`src/rtl/multicycle_core_sequencer.sv`:
```
// multicycle_core_sequencer: multi-cycle fetch/decode/execute/writeback control FSM owning the PC
module multicycle_core_sequencer #(
  parameter logic [31:0] RESET_PC = 32'h0000_0000,
  parameter int IMEM_TIMEOUT = 8
) (
  input  logic        clk,
  input  logic        rst,
  output logic        imem_req,
  output logic [31:0] imem_addr,
  input  logic        imem_ready,
  input  logic [31:0] imem_rdata,
  output logic [4:0]  read_reg1,
  output logic [4:0]  read_reg2,
  output logic [4:0]  write_reg,
  output logic [5:0]  alu_control,
  output logic [31:0] imm_val,
  output logic [3:0]  sh_amt,
  output logic [31:0] imm_val_lui,
  output logic        lb,
  output logic        sw,
  output logic        lui_control,
  output logic        beq_control,
  output logic        bneq_control,
  output logic        blt_control,
  output logic        bgeq_control,
  input  logic        beq,
  input  logic        bneq,
  input  logic        bge,
  input  logic        blt,
  output logic [31:0] pc,
  output logic        halt,
  output logic        fault
);
  localparam int CW = $clog2(IMEM_TIMEOUT + 1);
  typedef enum logic [2:0] {FETCH, DECODE, EXECUTE, WRITEBACK, HALT} state_t;
  state_t state, next_state;
  logic [31:0] ir;
  logic [CW-1:0] cnt;
  logic [6:0] opcode, f7;
  logic [2:0] f3;
  logic [5:0] alu_dec;
  logic legal, is_lb, is_sw, is_lui, is_br, is_sys, taken, timeout, ex;
  logic [31:0] i_imm, s_imm, b_imm;
  assign opcode = ir[6:0];
  assign f3 = ir[14:12];
  assign f7 = ir[31:25];
  assign is_lb = opcode == 7'b0000011;
  assign is_sw = opcode == 7'b0100011;
  assign is_lui = opcode == 7'b0110111;
  assign is_br = opcode == 7'b1100011;
  assign is_sys = opcode == 7'b1110011;
  assign i_imm = {{20{ir[31]}}, ir[31:20]};
  assign s_imm = {{20{ir[31]}}, ir[31:25], ir[11:7]};
  assign b_imm = {{19{ir[31]}}, ir[31], ir[7], ir[30:25], ir[11:8], 1'b0};
  assign taken = beq | bneq | bge | blt;
  // a fetch accepted on the terminal-count cycle wins over the timeout
  assign timeout = state == FETCH && !imem_ready && cnt == CW'(IMEM_TIMEOUT - 1);
  assign ex = state == EXECUTE;
  // instruction decode: ALU opcode and legality; unsupported funct codes are treated as illegal
  always_comb begin
    alu_dec = 6'd0;
    legal = 1'b0;
    case (opcode)
      7'b0110011: begin
        legal = 1'b1;
        case ({f7, f3})
          {7'h00, 3'd0}: alu_dec = 6'd1;
          {7'h20, 3'd0}: alu_dec = 6'd2;
          {7'h00, 3'd7}: alu_dec = 6'd3;
          {7'h00, 3'd6}: alu_dec = 6'd4;
          {7'h00, 3'd4}: alu_dec = 6'd5;
          {7'h00, 3'd1}: alu_dec = 6'd6;
          {7'h00, 3'd5}: alu_dec = 6'd7;
          {7'h00, 3'd2}: alu_dec = 6'd8;
          default: legal = 1'b0;
        endcase
      end
      7'b0010011: begin
        legal = 1'b1;
        case (f3)
          3'd0: alu_dec = 6'd11;
          3'd7: alu_dec = 6'd12;
          3'd6: alu_dec = 6'd13;
          3'd4: alu_dec = 6'd14;
          3'd1: begin alu_dec = 6'd15; legal = f7 == 7'h00; end
          3'd5: begin alu_dec = 6'd16; legal = f7 == 7'h00; end
          default: legal = 1'b0;
        endcase
      end
      7'b0000011: legal = f3 == 3'b000;
      7'b0100011: legal = f3 == 3'b010;
      7'b0110111: legal = 1'b1;
      7'b1100011: begin
        legal = 1'b1;
        case (f3)
          3'd0: alu_dec = 6'd20;
          3'd1: alu_dec = 6'd21;
          3'd4: alu_dec = 6'd22;
          3'd5: alu_dec = 6'd23;
          default: legal = 1'b0;
        endcase
      end
      7'b1110011: legal = 1'b1;
      default: legal = 1'b0;
    endcase
  end
  // state register
  always_ff @(posedge clk or negedge rst) begin
    if (!rst) state <= FETCH;
    else state <= next_state;
  end
  // next-state: branches and stores skip writeback, system/illegal instructions stop the core
  always_comb begin
    next_state = state;
    case (state)
      FETCH: next_state = imem_ready ? DECODE : (timeout ? HALT : FETCH);
      DECODE: next_state = (is_sys || !legal) ? HALT : EXECUTE;
      EXECUTE: next_state = (is_br || is_sw) ? FETCH : WRITEBACK;
      WRITEBACK: next_state = FETCH;
      default: next_state = HALT;
    endcase
  end
  // PC, instruction register, fetch-wait counter and sticky fault
  always_ff @(posedge clk or negedge rst) begin
    if (!rst) begin
      pc <= RESET_PC;
      ir <= 32'h0000_0013;
      cnt <= '0;
      fault <= 1'b0;
    end else begin
      cnt <= (state == FETCH && !imem_ready) ? cnt + CW'(1) : '0;
      if (state == FETCH && imem_ready) ir <= imem_rdata;
      if (ex && is_br) pc <= taken ? pc + b_imm : pc + 32'd4;
      else if ((ex && is_sw) || state == WRITEBACK) pc <= pc + 32'd4;
      if (timeout || (state == DECODE && !legal)) fault <= 1'b1;
    end
  end
  // outputs: selects follow IR, strobes pulse only in EXECUTE, rd only in WRITEBACK
  always_comb begin
    imem_req = state == FETCH;
    imem_addr = pc;
    halt = state == HALT;
    read_reg1 = ir[19:15];
    read_reg2 = ir[24:20];
    write_reg = state == WRITEBACK ? ir[11:7] : 5'd0;
    alu_control = (state == DECODE || ex || state == WRITEBACK) ? alu_dec : 6'd0;
    imm_val = is_sw ? s_imm : (is_br ? b_imm : i_imm);
    sh_amt = ir[23:20];
    imm_val_lui = {ir[31:12], 12'b0};
    lb = ex && is_lb;
    sw = ex && is_sw;
    lui_control = ex && is_lui;
    beq_control = ex && is_br && f3 == 3'd0;
    bneq_control = ex && is_br && f3 == 3'd1;
    blt_control = ex && is_br && f3 == 3'd4;
    bgeq_control = ex && is_br && f3 == 3'd5;
  end
endmodule

```
`config.mk`:
```
export PLATFORM = asap7
export DESIGN_NAME = multicycle_core_sequencer
export DESIGN_NICKNAME = d
export VERILOG_FILES = /design/src/rtl/multicycle_core_sequencer.sv
export SDC_FILE = /design/constraint.sdc
export NUM_CORES = 1
export LEC_CHECK = 0
export ABC_AREA = 0
export BUFFER_PORTS_ARGS = -buffer_cell BUFx2_ASAP7_75t_R
export CAP_MARGIN = 20
export CORE_ASPECT_RATIO = 2
export CORE_MARGIN = 1
export CORE_UTILIZATION = 35
export CORNER = BC
export CTS_BUF_LIST = BUFx8_ASAP7_75t_R
export DETAILED_ROUTE_END_ITERATION = 12
export PLACE_DENSITY = 0.65
export REMOVE_ABC_BUFFERS = 1
export SKIP_LAST_GASP = 1
export SYNTH_ARGS = -nofsm -noshare
export SYNTH_HDL_FRONTEND = slang
export SYNTH_SLANG_ARGS = --single-unit
```
`constraint.sdc`:
```
# times in ps, capacitances in fF
create_clock -name clk -period 390 [get_ports clk]
set_input_delay 0 -clock clk [delete_from_list [all_inputs] [get_ports clk]]
set_output_delay 0 -clock clk [all_outputs]
set_load 5 [all_outputs]
```
==> flow_summary.json, run 1 <==
{
  "status": "finished clean",
  "num_io_pins": 202,
  "core_region_area_um2": 284,
  "start_util_pct": 35.4,
  "fin_util_pct": 41.9,
  "finalHoldViolations": 0,
  "async_reset_ff_share_pct": 100,
  "fillers": 1495,
  "min_path_type": "in -> reg",
  "clk_transition_reported_paths_ps": 12,
  "worstPathMaxFanout": 35,
  "cts_tree": "built",
  "rsz0062_at_grt": "false",
  "syn-cell-area_um2": 100,
  "port_buffers": 186,
  "place_inst": 1140,
  "clock-root-buffer": "BUFx8",
  "grt.overflow.total": 0,
  "rows": 88,
  "syn_avg_cell_area_um2": 0.118,
  "synth_cell_type_count": 47,
  "cts_buffers": 9,
  "area_growth_pct": 18.4,
  "drcViolationCount": 0,
  "timing_worst_setup_path_type": "reg -> reg",
  "synth_warnings": 1,
  "cellPowerDensity_nw_per_um2": 4020,
  "die_h_um": 25.9,
  "cap_violations": 0,
  "end_kind": "flip-flop",
  "m3_length_um": 1530,
  "worst_setup_path_start_kind": "flip-flop",
  "cts.sinks": 71,
  "dpl.hpwl_um": 2130,
  "tightest_slew_ps": 176,
  "insertion_delay_ps": 42,
  "die_area_um2": 362,
  "num_vias": 8343,
  "cts_max_level": 3,
  "fmax_mhz": 3080,
  "clockBufferDepth": 2,
  "period_share_pct": 83.3,
  "postRouteAntennaNets": 0,
  "layoutNonFillerInstCount": 1230,
  "nNetsFinal": 1089,
  "gp_congestion": 0.612,
  "dr.pass1.iters": 4,
  "finalSetupViolCount": 0,
  "grt_usage_pct": 9.14,
  "ir_drop_v": 0.00219,
  "ys_ff_latch": 71,
  "cp.required_ps": 418,
  "grt_pass1_vias": 7997,
  "n_antenna_cell": 0,
  "m2Wirelength_um": 857,
  "vias_per_cell": 6.78,
  "wl_um": 2770,
  "first_iter_violations": 129,
  "slew_viol_final": 0,
  "grt_pass1_wl_um": 4160,
  "synthCells": 853,
  "cp.arrival_ps": 353,
  "max-slew-margin-rel_pct": 45.0,
  "post_cts.repair.setup_buffers": 0,
  "synth-seq-area-share_pct": 26.9,
  "dr_wl_m4_um": 301,
  "power_leakage_nw": 80.2,
  "post_drt_wl_per_cell_um": 2.25,
  "finClkSkew_ps": 2.65,
  "grt_start_max_net_pins": 59,
  "die_w_um": 14.0,
  "drive_gt1_share_pct": 43.3,
  "min_period_ps": 325,
  "synth_ff_type": "DFFASRHQNx1"
}
[cells in the final DEF, fill, tap and decap left out, types with 3 or more instances in the layout]
cell type	netlist	routed
BUFx2	159	259
INVx1	76	77
AO21x1	84	84
BUFx3	5	7
AO221x1	6	6
OR5x1	7	7
AOI211x1	4	4
DFFASRHQNx1	71	71
XNOR2x2	44	44
OA31x2	3	3
TIELOx1	1	15
OAI21x1	14	14
OA21x2	26	26
XOR2x2	8	8
OA22x2	6	6
NAND2x1	36	36
XNOR2x1	4	4
AOI21x1	12	12
OA211x2	23	23
NOR3x1	4	4
MAJx2	3	3
BUFx6f	3	4
AND2x2	24	24
TIEHIx1	1	71
AND5x1	6	6
AND4x1	25	25
OR4x2	3	3
OR3x1	35	35
AO32x1	6	6
OR4x1	21	21
AND3x1	61	61
OR2x2	24	24
AO22x1	5	5
BUFx8	0	11
NOR2x1	27	27
[layer usage]
layer  GRT usage, %  up-vias  share of wire (%)
M2             17.0     4603                 31
M5             2.26        0                2.8
M6                0        0                  0
M7                0        -                  0
M3             21.3      536                 55
M4             3.26       72                 11
M1                -     3132                  -
[flip-flops by register name (all words and copies together), names as in the netlist]
register / flops
ir: 32
imem_addr: 31
cnt: 4
state: 3
fault: 1
[synthesized netlist by cell type, types with 2 or more instances]
master         n  area [µm²]
AND2x2        24        2.10
AND3x1        61        5.34
AND4x1        25        2.55
AND5x1         6       0.700
AO21x1        84        7.35
AO221x1        6       0.875
AO22x1         5       0.656
AO32x1         6       0.700
AOI211x1       4       0.700
AOI21x1       12        1.40
AOI22x1        2       0.292
BUFx2        159        11.6
BUFx3          5       0.437
BUFx4f         2       0.233
BUFx6f         3       0.437
DFFASRHQNx1   71        26.9
INVx1         76        3.32
MAJx2          3       0.394
NAND2x1       36        3.15
NOR2x1        27        2.36
NOR3x1         4       0.642
OA211x2       23        2.68
OA21x2        26        2.65
OA22x2         6       0.875
OA31x2         3       0.656
OAI21x1       14        1.63
OAI22x1        2       0.292
OR2x2         24        2.10
OR3x1         35        3.06
OR4x1         21        2.14
OR4x2          3       0.350
OR5x1          7       0.816
XNOR2x1        4       0.700
XNOR2x2       44        7.06
XOR2x2         8        1.28
[layout make-up]
type | instances | area (µm²) | share of cell area [%]
clock buffer | 11 | 1.92 | 1.62
clock inverter | 5 | 0.379 | 0.319
inverter | 76 | 3.32 | 2.80
multi-input combinational | 535 | 57.2 | 48.2
sequential | 71 | 26.9 | 22.7
tap | 176 | 5.13 | 4.32
tie | 86 | 3.76 | 3.17
timing repair buffer | 270 | 20.1 | 16.9
[power by group]
group,total [mW],internal (mW),switching [mW],leakage [nW]
sequential,0.187,0.187,0,8.04
combinational,0.0452,0.0185,0.0267,70.2
clock,0.246,0.134,0.112,1.94
total,0.478,0.339,0.139,80.2
[worst max-delay path: stages (launching register included)]
cell         delay (ps)
DFFASRHQNx1          57
INVx1                23
AND3x1               30
AND4x1               46
AND2x2               56
NAND2x1              11
OR5x1                33
OA211x2              28
OAI21x1               6
[what timing repair did]
action,in CTS,in global routing
resized for setup,0,0
endpoints found under the setup margin,0,0
hold buffers,73,0
hold endpoints to repair,63,0
[per-stage QoR]
stage	worst slack, ps	hold WS, ps	area [µm²]	total power, mW	setup TNS, ps
floorplan	-405	-25.8	91.2	0.204	-11484
global placement	77.5	14.3	111	0.221	0
detailed placement	71.6	14.4	111	0.221	0
CTS	70.0	0.595	119	0.480	0
global route	58.9	1.21	119	0.490	0
finish	65.3	2.77	119	0.478	0
[kinds of logic (layout without fill, tap and decap cells)]
logic type | after synthesis | in the layout | synth area share [%]
adders and majority gates | 4 | 4 | 0.596
AOI/OAI and AO/OA | 198 | 198 | 21.7
xor gates and xnor gates | 56 | 56 | 9.02
and+or+nand+nor | 277 | 277 | 25.8
other | 2 | 86 | 0.0873
buffers and inverters | 245 | 362 | 16.0
DFF | 71 | 71 | 26.9
[path summary, 6_finish.rpt]
check	slack [ps]	start	end	cells past startpoint
max	65	state[1]	imem_addr[26]	8
min	3	imem_rdata[19]	ir[19]	5
max reg2reg	65	state[1]	imem_addr[26]	8
min reg2reg	45	ir[3]	ir[3]	1
max in group asynchronous	316	rst	state[0]	5
min in group asynchronous	8	rst	cnt[2]	4
Note: power is estimated with default switching activity, not from simulation.
==> run 2, diff against run 1 <==
--- a/config.mk
+++ b/config.mk
@@ -14,7 +14,7 @@
 export CORNER = BC
 export CTS_BUF_LIST = BUFx8_ASAP7_75t_R
 export DETAILED_ROUTE_END_ITERATION = 12
-export PLACE_DENSITY = 0.65
+export PLACE_DENSITY = 0.67
 export REMOVE_ABC_BUFFERS = 1
 export SKIP_LAST_GASP = 1
 export SYNTH_ARGS = -nofsm -noshare
==> constraint.sdc (replaced) <==
# times in ps, capacitances in fF
create_clock -name clk -period 275 [get_ports clk]
set_input_delay 0 -clock clk [delete_from_list [all_inputs] [get_ports clk]]
set_output_delay 0 -clock clk [all_outputs]
set_load 5 [all_outputs]
==> run 2 against run 1 <==
Utilization increased by 3.3 points; clock power increased by 40%; critical path depth increased by 1; register-to-register slack got worse by 65 ps; sequential cell count unchanged; highest routed layer unchanged; cell count increased by 8.0%; fmax increased by 18%; clock skew increased by 1.9 ps; die area unchanged; largest power group unchanged; critical path type unchanged; power increased by 41%; sequential power increased by 42%; via count increased by 5.2%.
==> flow_summary.json, run 2 (synthesis gave the netlist of run 1 again) <==
{
  "grt_usage_pct": 9.48,
  "start_util_pct": 35.4,
  "dpl.hpwl_um": 2280,
  "ir_drop_v": 0.00292,
  "port_buffers": 186,
  "min_path_type": "in -> reg",
  "path_delay_family": "simple AND/OR/NAND/NOR gates",
  "drive_gt1_share_pct": 48.7,
  "postRouteAntennaNets": 0,
  "fmax_mhz": 3650,
  "reg2reg_to": "imem_addr[29]",
  "period_share_pct": 99.7,
  "finalHoldViolations": 0,
  "insertion_delay_ps": 44,
  "cap_violations": 0,
  "reg2reg_slack_ps": 0.8,
  "cts_tree": "built",
  "wl_um": 2880,
  "post_drt_wl_per_cell_um": 2.17,
  "drcViolationCount": 0,
  "max-slew-margin-rel_pct": 70.0,
  "cts.sinks": 71,
  "first_iter_violations": 166,
  "cts_max_level": 3,
  "critPathBufInv": 1,
  "cellPowerDensity_nw_per_um2": 5260,
  "cts_buffers": 9,
  "vias_per_cell": 6.60,
  "grt_pass1_vias": 8362,
  "power_mw": 0.674,
  "min_from": "imem_rdata[29]",
  "finalSetupViolCount": 0,
  "grt_start_max_net_pins": 34,
  "area_growth_pct": 27.8,
  "hold_depth": 5,
  "setup_tns_ps": 0,
  "cp.arrival_ps": 302,
  "num_io_pins": 202,
  "n_antenna_cell": 0,
  "die_area_um2": 362,
  "num_vias": 8778,
  "slowest_stage": "DFFASRHQNx1",
  "die_w_um": 14.0,
  "layout_common_cells": "BUFx2 (264), BUFx3 (95), AO21x1 (84)",
  "nNetsFinal": 1188,
  "ff2ff_path_depth": 9,
  "cp.required_ps": 303,
  "status": "finished clean",
  "tightest_slew_ps": 96.1,
  "clock-root-buffer": "BUFx8",
  "grt.overflow.total": 0,
  "slew_viol_final": 0,
  "min_period_ps": 274,
  "worstPathMaxFanout": 4,
  "timing_worst_setup_path_type": "reg -> reg",
  "grt_pass1_wl_um": 4310,
  "dr.pass1.iters": 3,
  "fin_util_pct": 45.2,
  "final_common_cell": "BUFx2",
  "end_kind": "flip-flop",
  "rows": 88,
  "largest_register_ffs": 32,
  "cpPeakStageDelay_ps": 46,
  "rsz0062_at_grt": "true",
  "worstHoldEndpoint": "ir[29]",
  "regMostFlops": "ir",
  "gp_congestion": 0.602,
  "core_region_area_um2": 284,
  "die_h_um": 25.9,
  "r2r_start": "imem_addr[2]",
  "finClkSkew_ps": 4.51,
  "hold_ws_ps": 0.483,
  "power_leakage_nw": 93.4,
  "cp_cell_sequence": "BUFx3 > OR5x1 > OR3x2 > OR4x2 > OR4x2 > OR3x1 > AO21x1 > AO21x1 > XNOR2x1",
  "clk_transition_reported_paths_ps": 17,
  "worst_setup_path_start_kind": "flip-flop",
  "clockBufferDepth": 2
}
run 2: final cells by class:
cell class / count / area [µm²]
tap: 176 / 5.13
inverter: 76 / 3.37
timing repair buffer: 369 / 29.0
clock inverter: 6 / 0.714
tie: 86 / 3.76
clock buffer: 10 / 1.75
multi-input combinational: 535 / 57.5
sequential: 71 / 26.9
fill: 1520 / 155
run 2: report_power, final:
group,internal [mW],switching (mW),leakage [nW]
Combinational,0.0273,0.0383,83.4
Clock,0.177,0.167,1.89
Sequential,0.265,0,8.04
run 2: what timing repair did:
action | CTS | global route
setup endpoints to repair | 10 | 14
setup buffers | 10 | 11
resized for setup | 3 | 7
hold buffers | 77 | 1
gates cloned | 0 | 1
endpoints found under the hold margin | 61 | 1
pin swaps | 3 | 14
run 2: how the worst max path moves through the flow:
| stage | start | slack, ps | to | cells after the start |
|---|---|---|---|---|
| floorplan | ir[31] | -520 | imem_addr[29] | 8 |
| global placement | imem_addr[5] | -2 | imem_addr[29] | 8 |
| detailed placement | imem_addr[5] | -4 | imem_addr[31] | 8 |
| CTS | ir[31] | -0.6 | alu_control[3] | 9 |
| global route | ir[9] | -5 | imem_addr[21] | 11 |
| finish | imem_addr[2] | 0.8 | imem_addr[29] | 9 |
run 2: worst reg2reg max path, stage by stage, from the launching register on:
cell and delay [ps]:
DFFASRHQNx1 46, BUFx3 18, OR5x1 32, OR3x2 27
OR4x2 37, OR4x2 35, OR3x1 22, AO21x1 15
AO21x1 19, XNOR2x1 9
run 2: layer usage:
layer	routed length, µm	part of all wire (%)	vias to the layer above	global-route usage (%)
M7	0	0	-	0
M2	845	29	4789	17.3
M4	325	11	87	3.12
M5	109	3.8	0	2.89
M6	0	0	0	0
M1	-	-	3330	-
M3	1600	56	572	22.2
run 2: metrics by stage:
step	instances	worst slack [ps]	instance area (µm²)
6_report	1329	0.782	128
5_1_grt	1329	-5.40	128
4_1_cts	1316	-0.585	127
3_5_place_dp	1213	-4.38	118
3_3_place_gp	1213	-2.23	118
2_1_floorplan	768	-520	91.2
==> run 3, diff against run 2 <==
--- a/config.mk
+++ b/config.mk
@@ -14,7 +14,7 @@
 export CORNER = BC
 export CTS_BUF_LIST = BUFx8_ASAP7_75t_R
 export DETAILED_ROUTE_END_ITERATION = 12
-export PLACE_DENSITY = 0.67
+export PLACE_DENSITY_LB_ADDON = 0.12
 export REMOVE_ABC_BUFFERS = 1
 export SKIP_LAST_GASP = 1
 export SYNTH_ARGS = -nofsm -noshare
==> run 3 against run 2 <==
Sequential share of layout area is 0.43 points lower; worst setup slack worse by 4.6 ps; clock skew shrank 1.9 ps; critical endpoint is now imem_addr[31]; first-iteration DRC count down 34%; non-clock buffer count increased by 29; the run now ends with negative setup slack unresolved; combinational power down 1%; power down 1.6%; clock-buffer cell count down 1; clock power shrank 3%; utilization up 0.95 points.
==> flow_summary.json, run 3 (synthesis gave the netlist of run 1 again) <==
{
  "gp_congestion": 0.581,
  "cp.arrival_ps": 310,
  "drive_gt1_share_pct": 50.1,
  "cts_buffers": 9,
  "status": "finished with violations",
  "ir_drop_v": 0.00222,
  "hold_ws_ps": 1.87,
  "min_period_ps": 279,
  "grt_start_max_net_pins": 32,
  "area_growth_pct": 30.5,
  "fmax_mhz": 3590,
  "cp.required_ps": 306,
  "end_kind": "flip-flop",
  "largest_register_ffs": 32,
  "rows": 88,
  "period_share_pct": 101,
  "max-slew-margin-rel_pct": 71.2,
  "grt.overflow.total": 0,
  "worst_setup_path_start_kind": "flip-flop",
  "insertion_delay_ps": 44,
  "wl_um": 3040,
  "setup_tns_ps": -14.0,
  "port_buffers": 186,
  "dr.pass1.iters": 4,
  "min_path_type": "in -> reg",
  "rsz0062_at_grt": "true",
  "timing_worst_setup_path_type": "reg -> reg",
  "cts_tree": "built",
  "finalHoldViolations": 0,
  "cts.sinks": 71,
  "power_leakage_nw": 97.3,
  "finClkSkew_ps": 2.58,
  "cap_violations": 0,
  "slew_viol_final": 0,
  "core_region_area_um2": 284,
  "die_w_um": 14.0,
  "grt_pass1_vias": 8407,
  "post_drt_wl_per_cell_um": 2.24,
  "num_io_pins": 202,
  "drcViolationCount": 0,
  "grt_pass1_wl_um": 4520,
  "violations": "negative setup slack",
  "clockBufferDepth": 2,
  "first_iter_violations": 110,
  "finalSetupViolCount": 5,
  "vias_per_cell": 6.53,
  "layout_setup_ws_ps": -3.84,
  "cts_max_level": 3,
  "die_h_um": 25.9,
  "finish.instance_area_um2": 131,
  "final_common_cell": "BUFx2",
  "postRouteAntennaNets": 0,
  "regMostFlops": "ir",
  "placed_area_um2": 118,
  "nNetsFinal": 1217,
  "place_ws_ps": -3.53,
  "num_vias": 8864,
  "layout_common_cells": "BUFx2 (283), BUFx3 (97), AO21x1 (84)",
  "worstPathMaxFanout": 5,
  "grt_usage_pct": 10.1,
  "start_util_pct": 35.4,
  "dpl.hpwl_um": 2390,
  "cellPowerDensity_nw_per_um2": 5080,
  "clock-root-buffer": "BUFx8",
  "die_area_um2": 362,
  "n_antenna_cell": 0,
  "clk_transition_reported_paths_ps": 13,
  "tightest_slew_ps": 92.1
}
## run 3: cell types whose count changed in the layout (fill, tap and decap cells not counted), sizes merged
cell	before	now
BUF	379	407
INV	81	83
CKINVDC	1	0
## run 3: area by class of cell
| type | count | area [µm²] |
|---|---|---|
| tap | 176 | 5.13 |
| clock buffer | 9 | 1.57 |
| clock inverter | 7 | 0.569 |
| multi-input combinational | 535 | 57.7 |
| sequential | 71 | 26.9 |
| timing repair buffer | 398 | 31.8 |
| tie | 86 | 3.76 |
| inverter | 76 | 3.34 |
| fill | 1611 | 153 |
## run 3: where the power goes
| part | internal (mW) | switching (mW) |
|---|---|---|
| clock | 0.162 | 0.172 |
| combinational | 0.0270 | 0.0378 |
| sequential | 0.265 | 0 |
## run 3: worst max-delay path, cell delays in order, from the launching register on
cell,delay [ps]
DFFASRHQNx1,54
OR5x1,42
OR3x2,28
OR4x2,37
OR5x1,40
OR2x2,21
AO21x1,16
NAND2x1,8
AND3x1,18
## run 3: per-stage QoR
stage | cells | total power, mW | util [%]
finish | 1358 | 0.664 | 46.1
floorplan | 768 | 0.289 | -
global placement | 1220 | 0.314 | 41.8
CTS | 1343 | 0.668 | 45.6
global route | 1358 | 0.685 | 46.1
detailed placement | 1220 | 0.314 | 41.8
## run 3: worst paths after layout
path	start	to	slack, ps	cells after the start
worst max-delay path	imem_addr[5]	imem_addr[31]	-4	8
worst min-delay path	imem_rdata[26]	ir[26]	2	5
worst max register to register	imem_addr[5]	imem_addr[31]	-4	8
worst min register to register	ir[3]	ir[3]	47	1
max in group asynchronous	rst	ir[14]	230	5
min in group asynchronous	rst	ir[1]	10	5
## run 3: routing by layer
metal / vias to the layer above / wire length (µm) / GRT usage [%]
M1: 3391 / - / -
M2: 4971 / 942 / 17.1
M3: 425 / 1790 / 25.0
M4: 77 / 236 / 3.62
M5: 0 / 73 / 2.45
M6: 0 / 0 / 0
M7: - / 0 / 0
## run 3: repair_timing
item                                    4_1_cts  5_1_grt
hold endpoints to repair                     61        0
pin swaps                                     7       16
resized for setup                            10       11
gates cloned                                  0        1
setup buffers                                 8       14
endpoints found under the setup margin       11       18
hold buffers                                 99        0
